==> config.mk <==
export PLATFORM = asap7
export DESIGN_NAME = instr_decode_stage
export DESIGN_NICKNAME = d
export VERILOG_FILES = /design/src/rtl/instr_decode_pkg.sv /design/src/rtl/instr_field_decode.sv /design/src/rtl/instr_decode_stage.sv
export SDC_FILE = /design/constraint.sdc
export NUM_CORES = 1
export LEC_CHECK = 0
export BUFFER_PORTS_ARGS = -buffer_cell BUFx2_ASAP7_75t_R
export CAP_MARGIN = 10
export CORE_UTILIZATION = 52
export CORNER = TC
export CTS_CLUSTER_SIZE = 8
export DETAILED_ROUTE_END_ITERATION = 7
export GPL_TIMING_DRIVEN = 1
export PLACE_DENSITY_LB_ADDON = 0.05
export SYNTH_ARGS = -nofsm -noshare
export SYNTH_HDL_FRONTEND = slang
export SYNTH_HIERARCHICAL = 1
export SYNTH_MINIMUM_KEEP_SIZE = 0
export SYNTH_SLANG_ARGS = --single-unit
==> constraint.sdc <==
# times in ps, capacitances in fF
create_clock -name clk -period 525 [get_ports clk]
set_input_delay 78.75 -clock clk [delete_from_list [all_inputs] [get_ports clk]]
set_output_delay 78.75 -clock clk [all_outputs]
set_load 1 [all_outputs]
==> src/rtl/instr_decode_pkg.sv <==
// rtl/instr_decode_pkg.sv - shared formats, opcodes and field positions for the decode stage
package instr_decode_pkg;

    typedef enum logic [1:0] {
        FMT_R       = 2'd0,
        FMT_I       = 2'd1,
        FMT_J       = 2'd2,
        FMT_ILLEGAL = 2'd3
    } fmt_e;

    localparam logic [5:0] OP_RTYPE = 6'h00;
    localparam logic [5:0] OP_J     = 6'h02;
    localparam logic [5:0] OP_JAL   = 6'h03;
    localparam logic [5:0] OP_ANDI  = 6'h0C;
    localparam logic [5:0] OP_ORI   = 6'h0D;
    localparam logic [5:0] OP_XORI  = 6'h0E;

    localparam int OPC_LSB   = 26;
    localparam int RS_LSB    = 21;
    localparam int RT_LSB    = 16;
    localparam int RD_LSB    = 11;
    localparam int SHAMT_LSB = 6;
    localparam int FUNCT_LSB = 0;

    localparam int N_LEGAL_I = 20;
    localparam logic [5:0] LEGAL_I_OPS [N_LEGAL_I] = '{
        6'h04, 6'h05, 6'h06, 6'h07, 6'h08, 6'h09, 6'h0A, 6'h0B, 6'h0C, 6'h0D,
        6'h0E, 6'h0F, 6'h20, 6'h21, 6'h23, 6'h24, 6'h25, 6'h28, 6'h29, 6'h2B
    };

    function automatic logic is_legal_i(input logic [5:0] op);
        logic hit;
        hit = 1'b0;
        for (int i = 0; i < N_LEGAL_I; i++) begin
            if (LEGAL_I_OPS[i] == op) hit = 1'b1;
        end
        return hit;
    endfunction

endpackage

==> src/rtl/instr_field_decode.sv <==
// rtl/instr_field_decode.sv - combinational split of one instruction word into decoded fields
module instr_field_decode
    import instr_decode_pkg::*;
#(
    parameter int INSTR_W    = 32,
    parameter int REG_AW     = 5,
    parameter int XLEN       = 32,
    parameter int ZEXT_LOGIC = 1
) (
    input  logic [INSTR_W-1:0] i_instr,
    output logic [5:0]         o_opcode,
    output logic [REG_AW-1:0]  o_rs,
    output logic [REG_AW-1:0]  o_rt,
    output logic [REG_AW-1:0]  o_rd,
    output logic [4:0]         o_shamt,
    output logic [5:0]         o_funct,
    output logic [25:0]        o_target,
    output logic [XLEN-1:0]    o_imm,
    output fmt_e               o_fmt,
    output logic               o_wr_zero
);

    logic [15:0] w_imm16;
    logic        w_zext;

    always_comb begin
        o_opcode = i_instr[OPC_LSB +: 6];
        o_rs     = REG_AW'(i_instr[RS_LSB +: 5]);
        o_rt     = REG_AW'(i_instr[RT_LSB +: 5]);
        o_rd     = REG_AW'(i_instr[RD_LSB +: 5]);
        o_shamt  = i_instr[SHAMT_LSB +: 5];
        o_funct  = i_instr[FUNCT_LSB +: 6];
        o_target = i_instr[25:0];
        w_imm16  = i_instr[15:0];

        if (o_opcode == OP_RTYPE)                             o_fmt = FMT_R;
        else if (o_opcode == OP_J || o_opcode == OP_JAL)      o_fmt = FMT_J;
        else if (is_legal_i(o_opcode))                        o_fmt = FMT_I;
        else                                                  o_fmt = FMT_ILLEGAL;

        // Logical immediates are unsigned operands; everything else sign-extends.
        w_zext = (ZEXT_LOGIC != 0) &&
                 (o_opcode == OP_ANDI || o_opcode == OP_ORI || o_opcode == OP_XORI);
        if (o_fmt == FMT_J)  o_imm = XLEN'(o_target);
        else if (w_zext)     o_imm = XLEN'(w_imm16);
        else                 o_imm = XLEN'($signed(w_imm16));

        case (o_fmt)
            FMT_R:   o_wr_zero = (i_instr[RD_LSB +: 5] == 5'd0);
            FMT_I:   o_wr_zero = (i_instr[RT_LSB +: 5] == 5'd0);
            FMT_J:   o_wr_zero = (o_opcode != OP_JAL);
            default: o_wr_zero = 1'b1;
        endcase
    end

endmodule

==> src/rtl/instr_decode_stage.sv <==
// rtl/instr_decode_stage.sv - decode pipeline stage with output register and one-entry skid buffer
module instr_decode_stage
    import instr_decode_pkg::*;
#(
    parameter int INSTR_W    = 32,
    parameter int REG_AW     = 5,
    parameter int XLEN       = 32,
    parameter int ZEXT_LOGIC = 1
) (
    input  logic               clk,
    input  logic               rst,
    input  logic               in_valid,
    input  logic [INSTR_W-1:0] in_instr,
    output logic               in_ready,
    input  logic               flush,
    output logic               out_valid,
    input  logic               out_ready,
    output logic [5:0]         out_opcode,
    output logic [REG_AW-1:0]  out_rs,
    output logic [REG_AW-1:0]  out_rt,
    output logic [REG_AW-1:0]  out_rd,
    output logic [4:0]         out_shamt,
    output logic [5:0]         out_funct,
    output logic [25:0]        out_target,
    output logic [XLEN-1:0]    out_imm,
    output logic [1:0]         out_fmt,
    output logic               out_wr_zero,
    output logic [31:0]        dec_count
);

    logic               r_out_valid;
    logic               r_skid_valid;
    logic [INSTR_W-1:0] r_skid_instr;
    logic [5:0]         r_opcode;
    logic [REG_AW-1:0]  r_rs, r_rt, r_rd;
    logic [4:0]         r_shamt;
    logic [5:0]         r_funct;
    logic [25:0]        r_target;
    logic [XLEN-1:0]    r_imm;
    fmt_e               r_fmt;
    logic               r_wr_zero;
    logic [31:0]        r_dec_count;

    logic               w_in_fire, w_out_fire, w_out_free;
    logic [INSTR_W-1:0] w_src;
    logic [5:0]         w_opcode;
    logic [REG_AW-1:0]  w_rs, w_rt, w_rd;
    logic [4:0]         w_shamt;
    logic [5:0]         w_funct;
    logic [25:0]        w_target;
    logic [XLEN-1:0]    w_imm;
    fmt_e               w_fmt;
    logic               w_wr_zero;

    assign in_ready   = ~r_skid_valid;
    assign w_in_fire  = in_valid && in_ready;
    assign w_out_fire = r_out_valid && out_ready;
    assign w_out_free = ~r_out_valid || out_ready;

    // The skid word always has priority: while it is held, in_ready is low.
    assign w_src = r_skid_valid ? r_skid_instr : in_instr;

    instr_field_decode #(
        .INSTR_W(INSTR_W), .REG_AW(REG_AW), .XLEN(XLEN), .ZEXT_LOGIC(ZEXT_LOGIC)
    ) u_dec (
        .i_instr  (w_src),
        .o_opcode (w_opcode),
        .o_rs     (w_rs),
        .o_rt     (w_rt),
        .o_rd     (w_rd),
        .o_shamt  (w_shamt),
        .o_funct  (w_funct),
        .o_target (w_target),
        .o_imm    (w_imm),
        .o_fmt    (w_fmt),
        .o_wr_zero(w_wr_zero)
    );

    always_ff @(posedge clk or posedge rst) begin
        if (rst) begin
            r_out_valid  <= 1'b0;
            r_skid_valid <= 1'b0;
            r_skid_instr <= '0;
            r_opcode     <= '0;
            r_rs         <= '0;
            r_rt         <= '0;
            r_rd         <= '0;
            r_shamt      <= '0;
            r_funct      <= '0;
            r_target     <= '0;
            r_imm        <= '0;
            r_fmt        <= FMT_R;
            r_wr_zero    <= 1'b0;
            r_dec_count  <= '0;
        end else if (flush) begin
            r_out_valid  <= 1'b0;
            r_skid_valid <= 1'b0;
        end else begin
            if (w_out_fire) r_dec_count <= r_dec_count + 32'd1;
            if (w_out_free) begin
                r_out_valid <= r_skid_valid || w_in_fire;
                if (r_skid_valid || w_in_fire) begin
                    r_opcode  <= w_opcode;
                    r_rs      <= w_rs;
                    r_rt      <= w_rt;
                    r_rd      <= w_rd;
                    r_shamt   <= w_shamt;
                    r_funct   <= w_funct;
                    r_target  <= w_target;
                    r_imm     <= w_imm;
                    r_fmt     <= w_fmt;
                    r_wr_zero <= w_wr_zero;
                end
                r_skid_valid <= 1'b0;
            end else if (w_in_fire) begin
                r_skid_instr <= in_instr;
                r_skid_valid <= 1'b1;
            end
        end
    end

    assign out_valid   = r_out_valid;
    assign out_opcode  = r_opcode;
    assign out_rs      = r_rs;
    assign out_rt      = r_rt;
    assign out_rd      = r_rd;
    assign out_shamt   = r_shamt;
    assign out_funct   = r_funct;
    assign out_target  = r_target;
    assign out_imm     = r_imm;
    assign out_fmt     = r_fmt;
    assign out_wr_zero = r_wr_zero;
    assign dec_count   = r_dec_count;

endmodule

Yosys cells after proc, flatten, opt, wreduce, memory -nomap -nowiden
Cells that the tools add are included.
{ "classes": {"n_addsub": 1, "n_mul": 0, "n_div": 0, "order_cmp": 0, "eq_ne": 28, "n_shift": 0, "mux": 34, "bitwise": 4, "reduce_logical": 16} }
{ "ops": {"columns": ["operator", "count"], "rows": [
  ["$mux W32", 3],
  ["$eq A4 B6 Y1 const A", 8],
  ["$eq A6 B6 Y1 const A", 8],
  ["$add A32 B1 Y32 const B", 1],
  ["$mux W1", 27],
  ["$eq A3 B6 Y1 const A", 4],
  ["$eq A6 B4 Y1 const B", 3],
  ["$eq A6 B2 Y1 const B", 2],
  ["$logic_not A5 Y1", 2],
  ["$logic_not A6 Y1", 1],
  ["$mux W2", 3],
  ["$ne A6 B2 Y1 const B", 1],
  ["$reduce_and A3 Y1", 2],
  ["$logic_or A1 B1 Y1", 5],
  ["$not A1 Y1", 4],
  ["$pmux W1 S3", 1],
  ["$reduce_bool A3 Y1", 1],
  ["$eq A2 B1 Y1 const B", 1],
  ["$eq A2 B2 Y1 const B", 1],
  ["$logic_and A1 B1 Y1", 2],
  ["$logic_not A2 Y1", 1],
  ["$reduce_and A2 Y1", 1],
  ["$reduce_bool A2 Y1", 1]
]} }
{ "totals": {"regBits": 159, "latchBits": 0, "ram_bits": 0, "mem_bits_ro": 0, "output_inout_bits": 127, "elab_cells": 97, "memories": 0} }

Longest topological paths before layout
Gate-level depths: netlist (run 1).
{ "logic_depth": {"depth_word": 29, "mapped_depth": 10, "ltp_nobuf": 8} }

By module
The synthesis (run 1) kept the hierarchy.
{ "by_module_without_submodules": {"columns": ["mod", "instances", "cells_each", "area_per_inst_um2", "seq_area_each_um2"], "rows": [
  ["instr_decode_stage", 1, 734, 109.423, 60.274],
  ["instr_field_decode", 1, 112, 8.996, 0.000]
]} }

Worst setup path before layout (run 1)
OpenSTA, ideal clock, no wires.
{ "synth_timing": {"path_kind": "flip-flop to flip-flop", "from": "reg r_skid_valid", "to": "reg r_imm[16] (netlist: out_imm[16])", "arrival_ps": 372.3, "t_required_ps": 516.6, "setup_slack_ps": 144.3, "path_stages_with_launch": 11, "cell_sequence": "DFFASRHQNx1 > INVx1 > BUFx2 > NAND2x1 > OA21x2 > AND2x2 > OR4x1 > OA211x2 > BUFx6f > AO21x2 > OA21x2"} }
{ "synth_between": {"elab_chain_len": 29, "word_cells_on_any_way": 62} }
{ "synth_rtl": {"columns": ["element", "line", "source"], "rows": [
  ["start: declaration", "instr_decode_stage.sv:32", "logic r_skid_valid;"],
  ["start signal: assignment", "instr_decode_stage.sv:82", "r_skid_valid <= 1'b0;"],
  ["start signal: assignment", "instr_decode_stage.sv:97", "r_skid_valid <= 1'b0;"],
  ["start signal: assignment", "instr_decode_stage.sv:114", "r_skid_valid <= 1'b0;"],
  ["$mux W32 *", "instr_decode_stage.sv:61", "assign w_src = r_skid_valid ? r_skid_instr : in_instr;"],
  ["via w_src[26]", "instr_decode_stage.sv:45", "logic [INSTR_W-1:0] w_src;"],
  ["$eq A3 B6 Y1", "instr_decode_pkg.sv:35", "if (LEGAL_I_OPS[i] == op) hit = 1'b1;"],
  ["$mux W1 (20 in a row)", "instr_decode_pkg.sv:35", null],
  ["$mux W1", "instr_field_decode.sv:37", "else if (o_opcode == OP_J || o_opcode == OP_JAL) o_fmt = FMT_J;"],
  ["$mux W1", "instr_field_decode.sv:36", "if (o_opcode == OP_RTYPE) o_fmt = FMT_R;"],
  ["$mux W2", "instr_field_decode.sv:38", "else if (is_legal_i(o_opcode)) o_fmt = FMT_I;"],
  ["$mux W2", "instr_field_decode.sv:37", null],
  ["$mux W2", "instr_field_decode.sv:36", null],
  ["$eq A2 B2 Y1", "instr_field_decode.sv:44", "if (o_fmt == FMT_J) o_imm = XLEN'(o_target);"],
  ["$mux W32 *", "instr_field_decode.sv:44", null],
  ["via w_imm[16]", "instr_decode_stage.sv:51", "logic [XLEN-1:0] w_imm;"],
  ["end signal: assignment", "instr_decode_stage.sv:110", "r_imm <= w_imm;"],
  ["end: declaration", "instr_decode_stage.sv:39", "logic [XLEN-1:0] r_imm;"]
]} }
The timed path passes the listed nets; every way through them passes the cells marked *. The select of a mux whose other input is x is not followed.
A chain may end at the register's enable or synchronous reset.

Worst setup path after layout (run 1)
{ "layout_timing": {"from": "reg r_skid_valid", "to": "reg r_skid_instr[4]"} }
{ "layout_between": {"elab_chain_len": 3} }
{ "layout_rtl": {"columns": ["element", "line", "source"], "rows": [
  ["$not A1 Y1", "instr_decode_stage.sv:55", "assign in_ready = ~r_skid_valid;"],
  ["$logic_and A1 B1 Y1", "instr_decode_stage.sv:56", "assign w_in_fire = in_valid && in_ready;"],
  ["$reduce_and A3 Y1 (no line)", null, null],
  ["end signal: assignment", "instr_decode_stage.sv:116", "r_skid_instr <= in_instr;"],
  ["end: declaration", "instr_decode_stage.sv:33", "logic [INSTR_W-1:0] r_skid_instr;"]
]} }
No other way between the ends.

==> results.py, run 1 <==
metrics = {
    "outcome": {
        "status": "finished with violations",
        "violations": "slew limit",
    },
    "sta": {
        "fin_crit_ps": 425,
        "rsz0062_at_grt": "false",
        "timing.final.crit_share_pct": 80.9,
        "slew_headroom_pct": -20.2,
        "finalSetupViolations": 0,
        "finClkSkew_ps": 6.16,
        "final.setup.tns_ps": 0,
        "timing_hold_violations_final": 0,
        "worst_slack_ps": 100,
        "max_freq_mhz": 2350,
        "tightest_slew_ps": 385,
        "slew_viol_final": 81,
    },
    "yosys": {
        "synthFlopType": "DFFASRHQNx1",
        "synthSimpleGateAreaFrac_pct": 17.3,
        "ys_types": 23,
        "synth_xor_area_share_pct": 3.71,
        "synthesis.area_sq_um": 118,
        "synth_fa_ha_area_share_pct": 0,
        "ys_ff_latch": 159,
        "synth_compound_area_share_pct": 15.9,
        "yosysSeqAreaShare_pct": 50.9,
        "async_reset_ff_share_pct": 100,
        "syn_avg_cell_area_sq_um": 0.140,
        "synth_comb_area_leader": "simple AND/OR/NAND/NOR gates",
        "synth_warnings": 33,
        "syn_inst": 846,
    },
    "job": {
        "cap_violations": 0,
    },
    "route": {
        "vias": 7588,
        "drt_first_pass_iters": 3,
        "drt_iter0_drc": 195,
        "vias_per_cell": 6.32,
        "antenna_left": 0,
        "wl_m4_microns": 252,
        "top_layer_used": "M5",
        "totalWireLength_microns": 2220,
        "wl_m3_microns": 1050,
        "drt-m2-wl_microns": 812,
        "drc_errors": 0,
        "wl_per_cell_microns": 1.85,
    },
    "global_routing": {
        "grt_max_degree": 135,
        "overflow": 0,
        "grtUsageTotal_pct": 9.35,
        "grt_pass1_vias": 6995,
        "grt_first_pass_wirelength_microns": 3460,
    },
    "finish": {
        "layout_commonest_cell": "BUFx2",
        "final_util_pct": 62.5,
        "drive_above_1_share_pct": 37.3,
        "nets": 1114,
        "areaGrowthSynthToFinish_pct": 17.7,
        "fill_cells": 1311,
        "diodes": 0,
        "multiInputGateArea_sq_um": 43.7,
        "layout_common_cells": "BUFx2, NAND2x1, DFFASRHQNx1, TIEHIx1, OA21x2",
        "register_area_sq_um": 60.3,
    },
    "placed_design": {
        "post-place-ws_ps": 116,
        "gp_congestion": 0.550,
        "io_buffer_count": 163,
        "dp_hpwl_microns": 1610,
    },
    "die": {
        "die_w_microns": 17.1,
        "start_util_pct": 53.1,
        "dieArea_sq_um": 292,
        "ios": 164,
        "core_sq_um": 223,
        "die_height_microns": 17.1,
        "rows": 55,
    },
    "clock_tree": {
        "cts_buffer_depth": 2,
        "cts.clk_slew.worst_paths_ps": 18,
        "cts_resized": 0,
        "cts_hold_buffers": 0,
        "htree_levels": 4,
        "cts_made_buffers": 17,
        "clock_sinks": 159,
        "root_buffer": "BUFx4",
        "clock_latency_ps": 85,
        "cts_setup_buffers": 0,
        "cts_tree": "built",
    },
    "hold_path": {
        "hold_class": "input port to async pin",
    },
    "critical_path": {
        "cp_data_arrival_time_ps": 487,
        "worst-path-max-fanout": 49,
        "cp-end-kind": "flop",
        "start_kind": "flop",
        "critPathRequiredTime_ps": 588,
        "worstSetupPathType": "flop to flop",
    },
    "power_and_ir_drop": {
        "p_per_area_mw_per_mm2": 7200,
        "leakage_nw": 91.6,
        "max-vdd-ir-drop_v": 0.00262,
    },
}
-- logic make-up after synthesis --
kind of cell           count (synthesis)
buffers and inverters                249
other                                  1
AND/OR/NAND/NOR                      227
XOR/XNOR                              27
AO/OA/AOI/OAI                        183
flip-flops                           159
-- cells in the mapped netlist (6+ instances only) --
cell / instances / area (sq um)
OR2x2: 6 / 0.525
BUFx2: 114 / 8.31
INVx1: 133 / 5.82
OA21x2: 156 / 15.9
DFFASRHQNx1: 159 / 60.3
AO21x1: 7 / 0.612
NOR2x1: 6 / 0.525
OAI21x1: 6 / 0.700
AO21x2: 9 / 0.919
OR3x1: 16 / 1.40
XNOR2x2: 23 / 3.69
NAND2x1: 160 / 14.0
OR5x1: 10 / 1.17
OR4x1: 23 / 2.35
-- per-layer routing --
metal	up-vias	GRT usage (%)
M7	-	0
M6	0	0
M5	0	3.09
M4	102	4.12
M3	435	17.9
M2	4175	21.3
M1	2876	-
-- stage by stage --
stage	instances	power, mW	hold slack, ps	instance area, sq um
after floorplan	1004	0.630	59.8	125
after global placement	1168	0.686	63.6	133
after global routing	1200	1.04	4.32	139
after detailed placement	1168	0.688	63.0	133
after CTS	1200	1.01	7.18	139
final	1200	1.00	7.63	139
-- critical path: stages, from the launching register on --
cell         delay [ps]
DFFASRHQNx1          81
INVx2                42
BUFx3                66
OR4x1                61
BUFx3                55
NAND2x1              31
OA21x2               26
-- registers in the layout, summed over array words and instances (netlist names), 6 cells and up --
name          flops
out_target       26
dec_count        32
out_opcode        6
out_funct         6
out_imm          32
r_skid_instr     32
-- where the power goes --
group          switching, mW  internal, mW  total (mW)
combinational          0.105         0.133       0.238
sequential            0.0493         0.392       0.441
clock                  0.158         0.166       0.323
-- layout make-up --
class | count | share of cell area, %
Multi-Input combinational cell | 437 | 31.4
Timing Repair Buffer | 170 | 9.09
Clock inverter | 13 | 2.07
Tie cell | 159 | 4.99
Sequential cell | 159 | 43.3
Clock buffer | 19 | 2.71
Tap cell | 110 | 2.30
Inverter | 133 | 4.22
-- final timing paths --
check | startpoint | to | slack (ps) | cells after the start
setup / recovery | r_skid_valid | r_skid_instr[4] | 100 | 6
hold / removal | rst | dec_count[7] | 8 | 2
setup reg to reg | r_skid_valid | r_skid_instr[4] | 100 | 6
hold reg to reg | dec_count[10] | dec_count[10] | 63 | 1
max in group asynchronous | rst | out_target[20] | 381 | 3
min in group clk | flush | out_valid | 9 | 2
Note: power is estimated with default switching activity, not from simulation.
==> run 2: changes to the inputs <==
==> constraint.sdc (replaced) <==
# times in ps, capacitances in fF
create_clock -name clk -period 360 [get_ports clk]
set_input_delay 54 -clock clk [delete_from_list [all_inputs] [get_ports clk]]
set_output_delay 54 -clock clk [all_outputs]
set_load 1 [all_outputs]
==> results.py, run 2 (synthesized netlist as in run 1, its figures left out) <==
metrics = {
    "outcome": {
        "status": "finished, final reports clean",
    },
    "sta": {
        "finalSetupViolations": 0,
        "max_freq_mhz": 2910,
        "slew_headroom_pct": 24.2,
        "final.setup.tns_ps": 0,
        "slew_viol_final": 0,
        "finClkSkew_ps": 5.96,
        "timing.final.crit_share_pct": 95.5,
        "timing_hold_violations_final": 0,
        "fin_crit_ps": 344,
        "worst_slack_ps": 16.1,
        "whs_ps": 6.03,
        "tightest_slew_ps": 242,
        "rsz0062_at_grt": "false",
    },
    "route": {
        "wl_per_cell_microns": 1.80,
        "vias_per_cell": 6.20,
        "vias": 7683,
        "totalWireLength_microns": 2240,
        "antenna_left": 0,
        "drt_first_pass_iters": 4,
        "drt_iter0_drc": 215,
        "drc_errors": 0,
    },
    "placed_design": {
        "io_buffer_count": 163,
        "gp_congestion": 0.549,
        "post-place-ws_ps": 21.9,
        "dp_hpwl_microns": 1610,
    },
    "finish": {
        "fill_cells": 1287,
        "areaGrowthSynthToFinish_pct": 19.1,
        "layout_commonest_cell": "BUFx2",
        "layout_common_cells": "BUFx2, NAND2x1, DFFASRHQNx1, TIEHIx1, OA21x2",
        "diodes": 0,
        "drive_above_1_share_pct": 39.5,
        "nets": 1154,
    },
    "clock_tree": {
        "cts_tree": "built",
        "htree_levels": 4,
        "cts.clk_slew.worst_paths_ps": 18,
        "clock_sinks": 159,
        "cts_made_buffers": 17,
        "cts_buffer_depth": 2,
        "clock_latency_ps": 84,
        "root_buffer": "BUFx4",
    },
    "power_and_ir_drop": {
        "p_per_area_mw_per_mm2": 10200,
        "leakage_nw": 95.4,
        "max-vdd-ir-drop_v": 0.00395,
        "power_mw": 1.44,
    },
    "hold_path": {
        "hold_class": "input port to async pin",
    },
    "global_routing": {
        "grtUsageTotal_pct": 9.37,
        "grt_first_pass_wirelength_microns": 3490,
        "grt_pass1_vias": 6945,
        "overflow": 0,
        "grt_max_degree": 107,
    },
    "job": {
        "cap_violations": 0,
    },
    "die": {
        "rows": 55,
        "die_height_microns": 17.1,
        "dieArea_sq_um": 292,
        "start_util_pct": 53.1,
        "core_sq_um": 223,
        "die_w_microns": 17.1,
        "ios": 164,
    },
    "critical_path": {
        "cp-end-kind": "flop",
        "start_kind": "flop",
        "critPathRequiredTime_ps": 434,
        "worstSetupPathType": "flop to flop",
        "worst-path-max-fanout": 31,
        "cp_data_arrival_time_ps": 418,
    },
}
run 2: worst paths after layout:
kind                                    start              end  slack (ps)  depth (start not counted)
worst min register to register  dec_count[10]    dec_count[10]          62                          1
min in group clk                  in_instr[9]  r_skid_instr[9]          12                          3
worst min-delay path                      rst    dec_count[10]           6                          3
max in group asynchronous                 rst      out_imm[18]         238                          4
worst max-delay path             r_skid_valid      out_imm[24]          16                          7
worst max register to register   r_skid_valid      out_imm[24]          16                          7
run 2: power breakdown:
group	internal (mW)	switching, mW
Clock	0.231	0.209
Sequential	0.572	0.0716
Combinational	0.200	0.157
run 2: through the flow:
stage | utilization, % | cell area, sq um | std cells
floorplan | - | 125 | 1004
global placement | 59.9 | 134 | 1172
detailed placement | 59.9 | 134 | 1172
CTS | 63.3 | 141 | 1239
global route | 63.3 | 141 | 1239
finish | 63.3 | 141 | 1239
run 2: worst max-delay path, cell delays in order, from the launching register on:
cell and delay, ps:
DFFASRHQNx1 65, INVx2 36, BUFx3 60, NAND2x1 16, OA21x2 27, OA211x2 64, AO21x2 35, OA21x2 23
run 2: what timing repair did:
item / 4_1_cts / 5_1_grt
resized for setup: 0 / 0
endpoints found under the hold margin: 75 / 0
setup buffers: 0 / 0
hold buffers: 36 / 0
run 2: area by class of cell:
type	count	area [sq um]	share of cell area, %
Clock inverter	11	1.04	0.734
Sequential cell	159	60.3	42.7
Inverter	133	5.88	4.17
Tie cell	159	6.95	4.93
Timing Repair Buffer	210	16.2	11.5
Tap cell	110	3.21	2.27
Clock buffer	20	3.79	2.69
Multi-Input combinational cell	437	43.7	31.0
run 2: layer usage:
metal	wire length (microns)	part of all wire (%)	up-vias	track usage, %
M1	-	-	2954	-
M2	892	40	4226	23.0
M3	1040	46	406	17.5
M4	213	9.5	97	3.23
M5	93	4.2	0	2.77
M6	0	0	0	0
M7	0	0	-	0
==> run 3: changes to the inputs <==
--- a/config.mk
+++ b/config.mk
@@ -13,6 +13,7 @@
 export DETAILED_ROUTE_END_ITERATION = 7
 export GPL_TIMING_DRIVEN = 1
 export PLACE_DENSITY_LB_ADDON = 0.05
+export REMOVE_ABC_BUFFERS = 1
 export SYNTH_ARGS = -nofsm -noshare
 export SYNTH_HDL_FRONTEND = slang
 export SYNTH_HIERARCHICAL = 1
==> results.py, run 3 (synthesized netlist as in run 1, its figures left out) <==
metrics = {
    "clock_tree": {
        "root_buffer": "BUFx4",
        "cts.clk_slew.worst_paths_ps": 18,
        "clock_sinks": 159,
        "htree_levels": 4,
        "cts_made_buffers": 17,
        "clock_latency_ps": 85,
        "cts_tree": "built",
        "cts_buffer_depth": 2,
    },
    "sta": {
        "finClkSkew_ps": 6.43,
        "slew_headroom_pct": 46.2,
        "max_freq_mhz": 2910,
        "tightest_slew_ps": 172,
        "rsz0062_at_grt": "false",
        "finalSetupViolations": 0,
        "whs_ps": 9.54,
        "final.setup.tns_ps": 0,
        "timing_hold_violations_final": 0,
        "fin_crit_ps": 344,
        "worst_slack_ps": 16.2,
        "timing.final.crit_share_pct": 95.5,
        "slew_viol_final": 0,
    },
    "placed_design": {
        "dpl-instance-area_sq_um": 135,
        "dp.cells": 1184,
        "dp_hpwl_microns": 1590,
        "io_buffer_count": 163,
        "gp_congestion": 0.545,
        "post-place-ws_ps": 22.7,
    },
    "global_routing": {
        "grtUsageTotal_pct": 9.14,
        "grt_first_pass_wirelength_microns": 3460,
        "grt_pass1_vias": 7192,
        "overflow": 0,
        "grt_max_degree": 57,
    },
    "die": {
        "die_w_microns": 17.1,
        "start_util_pct": 53.1,
        "rows": 55,
        "dieArea_sq_um": 292,
        "die_height_microns": 17.1,
        "core_sq_um": 223,
        "ios": 164,
    },
    "route": {
        "vias": 7666,
        "vias_per_cell": 6.12,
        "drt_iter0_drc": 167,
        "wl_per_cell_microns": 1.72,
        "totalWireLength_microns": 2150,
        "drt_first_pass_iters": 3,
        "drc_errors": 0,
        "antenna_left": 0,
    },
    "finish": {
        "areaGrowthSynthToFinish_pct": 20.6,
        "fin_area_sq_um": 143,
        "fill_cells": 1256,
        "drive_above_1_share_pct": 40.2,
        "diodes": 0,
        "stdcell_count": 1253,
        "nets": 1167,
        "final_util_pct": 64.1,
        "layout_common_cells": "BUFx2, NAND2x1, DFFASRHQNx1, TIEHIx1, OA21x2",
        "layout_commonest_cell": "BUFx2",
    },
    "power_and_ir_drop": {
        "max-vdd-ir-drop_v": 0.00360,
        "power_mw": 1.47,
        "leakage_nw": 97.7,
        "p_per_area_mw_per_mm2": 10300,
    },
    "critical_path": {
        "worstSetupPathType": "flop to flop",
        "cp_data_arrival_time_ps": 408,
        "worst-path-max-fanout": 20,
        "cp-end-kind": "flop",
        "critPathRequiredTime_ps": 425,
        "start_kind": "flop",
    },
    "job": {
        "cap_violations": 0,
    },
    "hold_path": {
        "hold_class": "input port to flop",
    },
    "outcome": {
        "status": "finished, final reports clean",
    },
}
run 3: changes by cell type in the layout (fill, tap and decap cells not counted):
cell | previous run | this run
INVx3 | 2 | 0
BUFx3 | 5 | 11
INVx5 | 1 | 2
BUFx6f | 4 | 12
CKINVDCx5p33 | 0 | 2
BUFx24 | 1 | 0
run 3: final cells by class:
type | count | area (sq um) | share of cell area, %
Inverter | 133 | 5.88 | 4.11
Tie cell | 159 | 6.95 | 4.87
Sequential cell | 159 | 60.3 | 42.2
Tap cell | 110 | 3.21 | 2.25
Multi-Input combinational cell | 437 | 43.7 | 30.6
Clock inverter | 12 | 1.63 | 1.14
Clock buffer | 20 | 3.92 | 2.75
Timing Repair Buffer | 223 | 17.3 | 12.1
run 3: final timing paths:
| path | from | slack, ps | to | cells after the start |
|---|---|---|---|---|
| worst max-delay path | r_skid_valid | 16 | out_wr_zero | 9 |
| worst min-delay path | in_instr[10] | 10 | r_skid_instr[10] | 3 |
| worst max register to register | r_skid_valid | 16 | out_wr_zero | 9 |
| worst min register to register | dec_count[10] | 64 | dec_count[10] | 1 |
| max in group asynchronous | rst | 201 | dec_count[28] | 5 |
| min in group asynchronous | rst | 19 | out_target[11] | 4 |
run 3: metal layers:
metal | wire length (microns) | vias to the layer above | GRT usage [%]
M2 | 820 | 4190 | 21.4
M5 | 96 | 0 | 3.00
M4 | 197 | 102 | 2.96
M6 | 0 | 0 | 0
M3 | 1040 | 391 | 17.8
M7 | 0 | - | 0
M1 | - | 2983 | -
run 3: what timing repair did:
item	4_1_cts	5_1_grt
gates resized for setup	0	0
hold buffers	36	1
hold endpoints to repair	52	1
setup buffers	0	0
run 3: critical path: stages, from the launching register on:
cell and delay, ps:
DFFASRHQNx1 65, INVx2 40, BUFx3 52, NAND2x1 15
OA21x2 23, OR5x1 52, NAND2x1 13, AO21x1 16
AO22x1 23, OA21x2 21
run 3: power by group:
part / internal [mW] / leakage [nW] / switching [mW]
Clock: 0.244 / 7.33 / 0.220
Combinational: 0.202 / 60.8 / 0.157
Sequential: 0.572 / 29.6 / 0.0714
Total: 1.02 / 97.7 / 0.448
